File: src/rtl/mem_access_stage_pkg.sv
// Shared definitions for the MEM stage: FSM encodings, MEM/WB control bit indices, bubble value.
// No logic; constants and types only.
// Imported by mem_access_stage and its MEM/WB register.
package mem_access_stage_pkg;

    typedef enum logic {
        ST_IDLE = 1'b0,
        ST_WAIT = 1'b1
    } state_t;

    localparam int WB_REGWRITE = 1;
    localparam int WB_MEMTOREG = 0;

    // Control half of the MEM/WB register when a bubble is inserted.
    localparam logic [1:0] MEMWB_BUBBLE = 2'b00;

endpackage

File: src/rtl/mem_access_stage_mem2wb.sv
// MEM/WB pipeline register with load, bubble and synchronous reset.
// Latency: 1 cycle from load to output.
// Backpressure: none; the caller selects load or bubble every cycle.
module mem_access_stage_mem2wb
    import mem_access_stage_pkg::*;
#(
    parameter int DATA_W = 32,
    parameter int REG_W  = 5
) (
    input  logic              clk,
    input  logic              rst,
    input  logic              load,
    input  logic              bubble,
    input  logic [1:0]        ctrl_d,
    input  logic [DATA_W-1:0] rdata_d,
    input  logic [DATA_W-1:0] alu_d,
    input  logic [REG_W-1:0]  dest_d,
    output logic [1:0]        ctrl_q,
    output logic [DATA_W-1:0] rdata_q,
    output logic [DATA_W-1:0] alu_q,
    output logic [REG_W-1:0]  dest_q
);

    always_ff @(posedge clk) begin
        if (rst) begin
            ctrl_q  <= MEMWB_BUBBLE;
            rdata_q <= '0;
            alu_q   <= '0;
            dest_q  <= '0;
        end else if (load) begin
            ctrl_q  <= ctrl_d;
            rdata_q <= rdata_d;
            alu_q   <= alu_d;
            dest_q  <= dest_d;
        end else if (bubble) begin
            // Data fields hold; only the control and destination are killed.
            ctrl_q <= MEMWB_BUBBLE;
            dest_q <= '0;
        end
    end

endmodule

File: src/rtl/mem_access_stage.sv
// MEM stage: drives a ready-handshaked data memory and latches the MEM/WB register.
// Latency: non-memory ops 1 cycle; aligned accesses stall from the request until dmem_ready or timeout.
// Backpressure: stall freezes upstream while an access is pending; dmem_ready ends the wait.
module mem_access_stage
    import mem_access_stage_pkg::*;
#(
    parameter int DATA_W  = 32,
    parameter int REG_W   = 5,
    parameter int TIMEOUT = 255
) (
    input  logic              clk,
    input  logic              rst,
    input  logic [1:0]        Mem_WB,
    input  logic              read_En,
    input  logic              write_En,
    input  logic [DATA_W-1:0] DataAddress,
    input  logic [DATA_W-1:0] WriteData,
    input  logic [REG_W-1:0]  dest,
    output logic              dmem_req,
    output logic              dmem_we,
    output logic [DATA_W-1:0] dmem_addr,
    output logic [DATA_W-1:0] dmem_wdata,
    input  logic [DATA_W-1:0] dmem_rdata,
    input  logic              dmem_ready,
    output logic              stall,
    output logic [DATA_W-1:0] Write_Data,
    output logic [REG_W-1:0]  Write_Register,
    output logic              RegWrite,
    output logic              bus_err,
    output logic              align_err
);

    localparam int CNT_W = $clog2(TIMEOUT + 1);

    state_t             state;
    state_t             state_nxt;
    logic [CNT_W-1:0]   cnt;
    logic               mem_op;
    logic               misaligned;
    logic               start;
    logic               finish;
    logic               timeout_hit;
    logic               align_hit;
    logic               wb_load;
    logic               wb_bubble;
    logic [DATA_W-1:0]  wb_rdata_d;
    logic [1:0]         wb_ctrl_q;
    logic [DATA_W-1:0]  wb_rdata_q;
    logic [DATA_W-1:0]  wb_alu_q;
    logic [REG_W-1:0]   wb_dest_q;

    assign mem_op     = read_En | write_En;
    assign misaligned = mem_op && (DataAddress[1:0] != 2'b00);

    always_comb begin
        state_nxt   = state;
        stall       = 1'b0;
        start       = 1'b0;
        finish      = 1'b0;
        timeout_hit = 1'b0;
        align_hit   = 1'b0;
        wb_load     = 1'b0;
        wb_bubble   = 1'b0;
        wb_rdata_d  = wb_rdata_q;
        case (state)
            ST_IDLE: begin
                if (misaligned) begin
                    align_hit = 1'b1;
                    wb_bubble = 1'b1;
                end else if (mem_op) begin
                    stall     = 1'b1;
                    start     = 1'b1;
                    wb_bubble = 1'b1;
                    state_nxt = ST_WAIT;
                end else begin
                    wb_load = 1'b1;
                end
            end
            ST_WAIT: begin
                // A response arriving on the expiry cycle still completes normally.
                if (dmem_ready) begin
                    wb_load   = 1'b1;
                    finish    = 1'b1;
                    state_nxt = ST_IDLE;
                    if (!dmem_we) begin
                        wb_rdata_d = dmem_rdata;
                    end
                end else if (cnt == CNT_W'(TIMEOUT)) begin
                    wb_load     = 1'b1;
                    finish      = 1'b1;
                    timeout_hit = 1'b1;
                    wb_rdata_d  = '0;
                    state_nxt   = ST_IDLE;
                end else begin
                    stall     = 1'b1;
                    wb_bubble = 1'b1;
                end
            end
            default: state_nxt = ST_IDLE;
        endcase
    end

    always_ff @(posedge clk) begin
        if (rst) begin
            state      <= ST_IDLE;
            dmem_req   <= 1'b0;
            dmem_we    <= 1'b0;
            dmem_addr  <= '0;
            dmem_wdata <= '0;
            cnt        <= '0;
            bus_err    <= 1'b0;
            align_err  <= 1'b0;
        end else begin
            state     <= state_nxt;
            align_err <= align_hit;
            if (timeout_hit) begin
                bus_err <= 1'b1;
            end
            if (start) begin
                dmem_req   <= 1'b1;
                dmem_we    <= write_En;
                dmem_addr  <= DataAddress;
                dmem_wdata <= WriteData;
                cnt        <= '0;
            end else if (finish) begin
                dmem_req <= 1'b0;
            end else if (state == ST_WAIT) begin
                cnt <= cnt + CNT_W'(1);
            end
        end
    end

    mem_access_stage_mem2wb #(
        .DATA_W (DATA_W),
        .REG_W  (REG_W)
    ) u_mem2wb (
        .clk     (clk),
        .rst     (rst),
        .load    (wb_load),
        .bubble  (wb_bubble),
        .ctrl_d  (Mem_WB),
        .rdata_d (wb_rdata_d),
        .alu_d   (DataAddress),
        .dest_d  (dest),
        .ctrl_q  (wb_ctrl_q),
        .rdata_q (wb_rdata_q),
        .alu_q   (wb_alu_q),
        .dest_q  (wb_dest_q)
    );

    assign RegWrite       = wb_ctrl_q[WB_REGWRITE];
    assign Write_Register = wb_dest_q;
    assign Write_Data     = wb_ctrl_q[WB_MEMTOREG] ? wb_rdata_q : wb_alu_q;

endmodule

File: config.mk
export PLATFORM = ihp-sg13g2
export DESIGN_NAME = mem_access_stage
export DESIGN_NICKNAME = d
export VERILOG_FILES = /design/src/rtl/mem_access_stage_pkg.sv /design/src/rtl/mem_access_stage_mem2wb.sv /design/src/rtl/mem_access_stage.sv
export SDC_FILE = /design/constraint.sdc
export NUM_CORES = 1
export LEC_CHECK = 0
export CAP_MARGIN = 25
export CORE_MARGIN = 20
export CORE_UTILIZATION = 43
export DETAILED_ROUTE_END_ITERATION = 7
export DONT_BUFFER_PORTS = 1
export GPL_ROUTABILITY_DRIVEN = 0
export PLACE_DENSITY = 0.62
export SLEW_MARGIN = 20
export SYNTH_ARGS = -nofsm -noshare
export SYNTH_HDL_FRONTEND = slang
export SYNTH_HIERARCHICAL = 1
export SYNTH_SLANG_ARGS = --single-unit
File: constraint.sdc
create_clock -name clk -period 3.4 [get_ports clk]
set_input_delay 0.17 -clock clk [delete_from_list [all_inputs] [get_ports clk]]
set_output_delay 0.17 -clock clk [all_outputs]
set_load 0.1 [all_outputs]
==> results of run 1 <==
## metal layers
| layer | share of wire | up-vias |
|---|---|---|
| Metal2 | 0.53 | 2868 |
| Metal1 | - | 3292 |
| Metal3 | 0.45 | 78 |
| Metal4 | 0.014 | 0 |
| Metal5 | 0 | - |
## per-stage QoR
stage | instances | util
finish | 1137 | 0.568
global placement | 957 | 0.462
detailed placement | 957 | 0.462
global route | 1137 | 0.568
CTS | 1114 | 0.563
floorplan | 961 | -
## worst max-delay path, cell delays in order, from the launching register on
cell and delay, ps:
dfrbpq_1 250, nor4_2 290, buf_1 240, buf_1 200, buf_1 160, buf_1 150, nand2b_1 100, a21oi_1 70
dlygate4sd3_1 380
## registers in the layout (all words and copies together), names as in the netlist, 2 cells and up
signal,count
dmem_wdata,32
u_mem2wb/ctrl_q,2
cnt,8
dmem_addr,32
u_mem2wb/rdata_q,32
u_mem2wb/dest_q,5
u_mem2wb/alu_q,32
## cell usage in the layout (no fill, tap or decap), types with 3 or more instances in the layout
| cell type | count |
|---|---|
| a21oi_1 | 134 |
| a21oi_2 | 10 |
| a22oi_1 | 18 |
| and2_1 | 8 |
| and3_1 | 4 |
| buf_1 | 84 |
| buf_16 | 16 |
| buf_8 | 33 |
| dfrbpq_1 | 148 |
| dlygate4sd3_1 | 97 |
| inv_1 | 36 |
| mux2_1 | 32 |
| nand2_1 | 161 |
| nand2b_1 | 136 |
| nand3b_1 | 10 |
| nand4_1 | 3 |
| nor2_1 | 9 |
| nor3_1 | 5 |
| o21ai_1 | 32 |
| tiehi | 148 |
## cells by family after synthesis
kind of cell,Yosys count,synth area share
DFF,148,0.528
buffers and inverters,90,0.0780
other,2,0.00106
and+or+nand+nor,348,0.215
muxes,32,0.0423
AOI/OAI and AO/OA,195,0.136
## synthesized netlist by cell type (all sizes together), types with 6 or more instances
master,instances
buf,66
nand2,161
mux2,32
a21oi,144
and2,8
nor2,9
o21ai,32
dfrbpq,148
inv,24
a22oi,18
nand2b,137
nand3b,10
nor3,6
## worst max path at each step
stage	start	end	slack, ps	cells after the start
floorplan	cnt[3]$_SDFFE_PP0P_	u_mem2wb/dest_q[0]$_SDFFE_PP0P_	2090	9
global placement	cnt[3]$_SDFFE_PP0P_	u_mem2wb/rdata_q[15]$_SDFFE_PP0P_	1630	9
detailed placement	cnt[3]$_SDFFE_PP0P_	u_mem2wb/rdata_q[15]$_SDFFE_PP0P_	1530	9
CTS	rst	u_mem2wb/rdata_q[17]$_SDFFE_PP0P_	610	3
global route	state$_SDFF_PP0_	dmem_addr[20]$_SDFFE_PP0P_	1290	8
finish	state$_SDFF_PP0_	dmem_addr[20]$_SDFFE_PP0P_	1470	8
## cell type report
cell class              count  area, sq um  area share
clock buffers              49         1500      0.0854
clock inverters            12         65.3     0.00371
inverters                  24          131     0.00742
multi-input cells         575         5390       0.306
flip-flops and latches    148         7250       0.412
tie cells                 148         1070      0.0610
repair buffers            181         2190       0.125
## where the power goes
part / total [mW] / internal (mW) / switching (mW)
combinational: 0.386 / 0.159 / 0.227
clock: 2.03 / 1.40 / 0.626
sequential: 2.59 / 2.44 / 0.150
total: 5.01 / 4.00 / 1.00
==> impl_metrics.toml, run 1 <==
[detailed_routing]
avgRoutedWirePerCell_microns = 27.3
metal3WireLength_mm = 14.1
route.antenna.remaining_nets = 0
wirelength_mm = 31.1
drtPass1Iterations = 4
vias_per_cell = 5.49
drc_errors = 0
routedLengthmetal2_mm = 16.6
metal4WireLength_microns = 437
num_vias = 6238
drt_iter0_drc = 285

[grt]
grt.busiest_layer = "Metal2"
overflow = 0
metal3_usage = 0.136
grt_pass1_vias = 6313
track_usage = 0.0830
grtUsagemetal2 = 0.202
grt_use_metal4 = 0
grt_max_degree = 128
grt_antenna_before_repair = 0
grt_pass1_wl_mm = 45.0

[clocking]
cts.reportedPaths.clkPinSlew_ps = 30
cts_setup_buffers = 0
cts_made_buffers = 49
cts_tree = "done"
clockRootBuffer = "buf_8"
cts_num_sinks = 148
h-tree-depth = 5
clock_latency_ps = 380
cts_buffer_depth = 3
hold_buffers = 96
cts_resized = 0

[synth]
yosys-top-cells-area = "dfrbpq_1 53%, nand2b_1 9.0%, a21oi_1 8.9%"
ys_seq_elements = 148
ys_warn_count = 4
synth_top_area_frac = 0.528
yosysTopAreaCell = "dfrbpq_1"
netlist_instances = 815
seq_area_frac_synth = 0.528
syn_area_per_cell_sq_um = 16.8
synth_area_sq_mm = 0.0137
ys.flop_type = "dfrbpq_1"
synth_cell_type_count = 31

[sta]
timing.hold.ws_ps = 25.5
finalCriticalPeriod_ps = 1930
rsz0062_at_grt = "no"
setup_tns_ps = 0
finalHoldViolCount = 0
drv_fanout = 1
fmax_mhz = 517
worstMarginPinSlew_ps = 607
relSlewSlack = 0.758
setup_slack_ps = 1470
fin_crit_sh = 0.569
fin_worst_skew_ps = 11.2
drv_slew = 0
finalSetupViolCount = 0

[power_and_ir_drop]
p_leak_nw = 951
finalPower_mw = 5.01
ir_drop_mv = 3.19
pwr_density_cell_mw_per_mm2 = 284

[floorplan]
rows = 46
die_y_microns = 219
core-area_sq_mm = 0.0310
die_area_sq_mm = 0.0478
tap_cells = 0
start_util = 0.443
num_io_pins = 215
die_x_microns = 219

[critical_path]
endpoint_kind = "flip-flop"
critical_path_arrival_ps = 2190
ff2ff_setup_slack_ps = 1470
r2r_cells = 8
critPathMaxFanout = 8
r2r_end = "dmem_addr[20]$_SDFFE_PP0P_"
cp-start-kind = "flip-flop"
timing.rr.start = "state$_SDFF_PP0_"
cp.required_ps = 3660
criticalPathCategory = "reg -> reg"

[finish]
fin_area_sq_mm = 0.0176
layout-drive-gt1-share = 0.0563
area_growth_pct = 28.3
antennaDiodeCount = 0
num-fill-cells = 1632
nets = 1235

[hold_path]
worst_hold_path.num_cells = 4
min_path_type = "in -> reg"
holdPathEnd = "u_mem2wb/rdata_q[31]$_SDFFE_PP0P_"
min_from = "dmem_rdata[31]"

[placed_design]
port_buffers = 0
post-place-ws_ps = 1530
dpl_cell_area_sq_mm = 0.0143
place_hpwl_mm = 21.6

[flow_run]
maxCapViolCount = 0

[status]
status = "complete, but fails checks"
violations = "max-fanout violations"
(Power assumes the default switching activity.)
==> run 2: changes to the inputs <==
--- a/config.mk
+++ b/config.mk
@@ -11,7 +11,7 @@
 export DETAILED_ROUTE_END_ITERATION = 7
 export DONT_BUFFER_PORTS = 1
 export GPL_ROUTABILITY_DRIVEN = 0
-export PLACE_DENSITY = 0.62
+export PLACE_DENSITY = 0.64
 export SLEW_MARGIN = 20
 export SYNTH_ARGS = -nofsm -noshare
 export SYNTH_HDL_FRONTEND = slang
==> constraint.sdc (replaced) <==
create_clock -name clk -period 1.6 [get_ports clk]
set_input_delay 0.08 -clock clk [delete_from_list [all_inputs] [get_ports clk]]
set_output_delay 0.08 -clock clk [all_outputs]
set_load 0.1 [all_outputs]
==> impl_metrics.toml, run 2 (synthesis results as in run 1) <==
[hold_path]
min_path_type = "in -> reg"

[floorplan]
rows = 46
start_util = 0.443
die_y_microns = 219
num_io_pins = 215
core-area_sq_mm = 0.0310
tap_cells = 0
die_area_sq_mm = 0.0478
die_x_microns = 219

[critical_path]
cp-start-kind = "flip-flop"
critPathMaxFanout = 8
endpoint_kind = "flip-flop"
criticalPathCategory = "reg -> reg"
critical_path_arrival_ps = 1770
cp.required_ps = 1850

[clocking]
clock_latency_ps = 370
h-tree-depth = 5
cts_tree = "done"
cts_buffer_depth = 3
cts.reportedPaths.clkPinSlew_ps = 30
cts_made_buffers = 49
cts_num_sinks = 148
clockRootBuffer = "buf_8"

[power_and_ir_drop]
switching_share = 0.199
intPower_mw = 8.66
p_leak_nw = 870
pwr_density_cell_mw_per_mm2 = 550
combPwrFrac = 0.117
ir_drop_mv = 18.7
p_seq_frac = 0.485
power_switching_mw = 2.15
clkPwrFrac = 0.399

[sta]
timing.hold.ws_ps = -97.4
fin_worst_skew_ps = 4.38
relSlewSlack = 0.814
finalHoldViolCount = 56
fin_crit_sh = 0.951
fmax_mhz = 657
worstMarginPinSlew_ps = 466
finalCriticalPeriod_ps = 1520
rsz0062_at_grt = "yes"
finalSetupViolCount = 0
drv_fanout = 2
drv_slew = 0
setup_slack_ps = 78.3

[detailed_routing]
vias_per_cell = 5.40
drtPass1Iterations = 4
num_vias = 6946
drt_iter0_drc = 310
route.antenna.remaining_nets = 0
avgRoutedWirePerCell_microns = 26.3
drc_errors = 0
wirelength_mm = 33.8

[grt]
grt_antenna_before_repair = 0
grt_max_degree = 142
overflow = 0
grt_pass1_wl_mm = 49.9
track_usage = 0.0909
grt_pass1_vias = 6992

[finish]
layout-drive-gt1-share = 0.0918
most-common-layout-cells = "169 x dlygate4sd3_1, 161 x nand2_1, 148 x tiehi"
antennaDiodeCount = 0
fin_area_sq_mm = 0.0197
ff_latch_area_sq_mm = 0.00725
nets = 1384
area_growth_pct = 43.4
layout_commonest_cell = "dlygate4sd3_1"
num-fill-cells = 1486
multi_input_area_sq_mm = 0.00539

[placed_design]
dpl_cell_area_sq_mm = 0.0152
port_buffers = 0
place_hpwl_mm = 22.2
post-place-ws_ps = 117

[flow_run]
maxCapViolCount = 0

[status]
violations = "negative hold slack, max-fanout violations"
status = "complete, but fails checks"
## run 2: through the flow
step,power [mW],cells,TNS (ps),utilization
3_5_place_dp,6.24,1053,0,0.492
5_1_grt,11.2,1286,-142,0.636
4_1_cts,10.8,1251,0,0.615
3_3_place_gp,6.23,1053,0,0.492
6_report,10.8,1286,0,0.636
2_1_floorplan,6.14,961,0,-
## run 2: critical path, stage by stage, from the launching register on
cell and delay [ps]:
dfrbpq_2 220, nor4_2 200, buf_8 140, buf_8 90, buf_1 160, nand2b_1 120
a21oi_1 70, dlygate4sd3_1 390
## run 2: area by class of cell
cell class,instances,share of cell area
Tie cell,148,0.0546
Clock inverter,12,0.00332
Clock buffer,49,0.0764
Multi-Input combinational cell,575,0.274
Inverter,24,0.00664
Timing Repair Buffer,330,0.217
Sequential cell,148,0.368
## run 2: power groups by stage
stage | combinational, mW | clock [mW] | sequential (mW)
6_report | 1.26 | 4.31 | 5.24
2_1_floorplan | 0.631 | 0 | 5.51
4_1_cts | 1.16 | 4.37 | 5.24
5_1_grt | 1.33 | 4.57 | 5.25
3_3_place_gp | 0.956 | 0 | 5.28
3_5_place_dp | 0.963 | 0 | 5.28
## run 2: worst paths after layout
path,endpoint,depth (start not counted),start,slack (ps)
setup reg to reg,dmem_addr[22]$_SDFFE_PP0P_,7,state$_SDFF_PP0_,80
hold / removal,u_mem2wb/ctrl_q[0]$_SDFFE_PP0P_,2,rst,-100
hold reg to reg,dmem_addr[0]$_SDFFE_PP0P_,1,dmem_addr[0]$_SDFFE_PP0P_,280
setup / recovery,dmem_addr[22]$_SDFFE_PP0P_,7,state$_SDFF_PP0_,80
## run 2: routing by layer
layer,track usage,wire length [microns]
Metal4,0.000368,960
Metal3,0.143,14900
Metal2,0.229,17900
Metal5,0,0
## run 2: timing repair
| action | in CTS | in global routing |
|---|---|---|
| hold endpoints to repair | 142 | 66 |
| hold buffers | 137 | 34 |
| pin swaps | 0 | 2 |
| setup endpoints to repair | 3 | 64 |
| setup buffers | 0 | 2 |
| resized for setup | 3 | 9 |
==> run 3: changes to the inputs <==
--- a/config.mk
+++ b/config.mk
@@ -11,6 +11,7 @@
 export DETAILED_ROUTE_END_ITERATION = 7
 export DONT_BUFFER_PORTS = 1
 export GPL_ROUTABILITY_DRIVEN = 0
+export GPL_TIMING_DRIVEN = 0
 export PLACE_DENSITY = 0.64
 export SLEW_MARGIN = 20
 export SYNTH_ARGS = -nofsm -noshare
==> impl_metrics.toml, run 3 (synthesis results as in run 1) <==
[status]
status = "complete, but fails checks"
violations = "max-fanout violations"

[detailed_routing]
wirelength_mm = 36.0
vias_per_cell = 5.59
top_layer_used = "Metal5"
avgRoutedWirePerCell_microns = 30.3
routedLengthmetal2_mm = 18.7
drtPass1Iterations = 4
metal4WireLength_microns = 523
drc_errors = 0
metal3WireLength_mm = 16.7
num_vias = 6641
route.antenna.remaining_nets = 0
drt_iter0_drc = 258

[finish]
area_growth_pct = 36.4
layout-drive-gt1-share = 0.137
nets = 1287
antennaDiodeCount = 0
most-common-layout-cells = "160 x nand2_1, 148 x tiehi, 144 x dfrbpq_1"
fin_cells = 1189
layout_commonest_cell = "nand2_1"
num-fill-cells = 1599
fin_area_sq_mm = 0.0187

[sta]
worstMarginPinSlew_ps = 482
rsz0062_at_grt = "no"
timing.hold.ws_ps = 120
setup_slack_ps = 93.7
finalSetupViolCount = 0
finalHoldViolCount = 0
fin_crit_sh = 0.941
fin_worst_skew_ps = 3.39
relSlewSlack = 0.808
drv_slew = 0
finalCriticalPeriod_ps = 1510
fmax_mhz = 664
drv_fanout = 1

[clocking]
clock_latency_ps = 370
cts.reportedPaths.clkPinSlew_ps = 20
cts_buffer_depth = 3
h-tree-depth = 5
clockRootBuffer = "buf_8"
cts_num_sinks = 148
cts_tree = "done"
cts_made_buffers = 49

[placed_design]
place_hpwl_mm = 27.0
port_buffers = 0
post-place-ws_ps = -508
dpl_cell_area_sq_mm = 0.0152
dp_cells = 1017

[power_and_ir_drop]
p_leak_nw = 904
pwr_density_cell_mw_per_mm2 = 579
combPwrFrac = 0.094
ir_drop_mv = 9.72
power_switching_mw = 2.20
finalPower_mw = 10.8
p_seq_frac = 0.508
switching_share = 0.203
intPower_mw = 8.64
clkPwrFrac = 0.398

[grt]
grt_max_degree = 17
track_usage = 0.0998
grt_pass1_wl_mm = 53.5
grt_pass1_vias = 7108
overflow = 0
grt_antenna_before_repair = 0

[floorplan]
die_area_sq_mm = 0.0478
rows = 46
die_x_microns = 219
tap_cells = 0
die_y_microns = 219
core-area_sq_mm = 0.0310
start_util = 0.443
num_io_pins = 215

[critical_path]
critical_path_arrival_ps = 1740
cp.required_ps = 1830
endpoint_kind = "flip-flop"
critPathMaxFanout = 8
cp-start-kind = "flip-flop"
criticalPathCategory = "reg -> reg"

[hold_path]
min_path_type = "in -> reg"

[flow_run]
maxCapViolCount = 0
-- run 3: final cells by class --
class / count / area (sq um) / area share
Inverter: 24 / 131 / 0.00698
Buffer: 66 / 956 / 0.0511
Sequential cell: 148 / 7260 / 0.388
Tie cell: 148 / 1070 / 0.0574
Clock inverter: 12 / 65.3 / 0.00349
Clock buffer: 49 / 1500 / 0.0804
Timing Repair Buffer: 167 / 2290 / 0.122
Multi-Input combinational cell: 575 / 5440 / 0.291
-- run 3: what timing repair did --
action / 4_1_cts / 5_1_grt
pin swaps: 3 / 2
setup buffers: 3 / 1
cloned: 0 / 0
endpoints found under the hold margin: 142 / 0
gates resized for setup: 46 / 18
hold buffers: 107 / 0
setup endpoints to repair: 111 / 95
-- run 3: path summary, 6_finish.rpt --
| path | startpoint | end | slack [ps] | cells past startpoint |
|---|---|---|---|---|
| setup / recovery | cnt[3]$_SDFFE_PP0P_ | u_mem2wb/rdata_q[15]$_SDFFE_PP0P_ | 90 | 11 |
| hold / removal | DataAddress[0] | dmem_wdata[30]$_SDFFE_PP0P_ | 120 | 5 |
| setup reg to reg | cnt[3]$_SDFFE_PP0P_ | u_mem2wb/rdata_q[15]$_SDFFE_PP0P_ | 90 | 11 |
| hold reg to reg | u_mem2wb/ctrl_q[0]$_SDFFE_PP0P_ | u_mem2wb/ctrl_q[0]$_SDFFE_PP0P_ | 300 | 2 |
-- run 3: metal layers --
metal,global-route usage,vias up
Metal4,0,2
Metal2,0.240,3103
Metal5,0,-
Metal3,0.167,122
Metal1,-,3414
-- run 3: metrics by stage --
step	TNS [ps]	util
4_1_cts	0	0.602
2_1_floorplan	0	-
6_report	0	0.604
5_1_grt	0	0.604
3_5_place_dp	-22530	0.490
3_3_place_gp	-248	0.477
-- run 3: power by group through the flow --
stage,clock network (mW),logic (mW),registers [mW]
2_1_floorplan,0,0.631,5.51
3_3_place_gp,0,0.752,5.54
3_5_place_dp,0,0.802,5.54
4_1_cts,4.36,1.01,5.50
5_1_grt,4.55,1.10,5.51
6_report,4.31,1.02,5.50
-- run 3: critical path, stage by stage, from the launching register on --
cell	delay, ps
dfrbpq_2	200
nand4_1	160
or2_2	170
buf_4	90
a21oi_2	120
buf_16	110
buf_16	70
buf_8	90
buf_16	80
buf_2	110
nand2b_1	100
a21oi_2	60
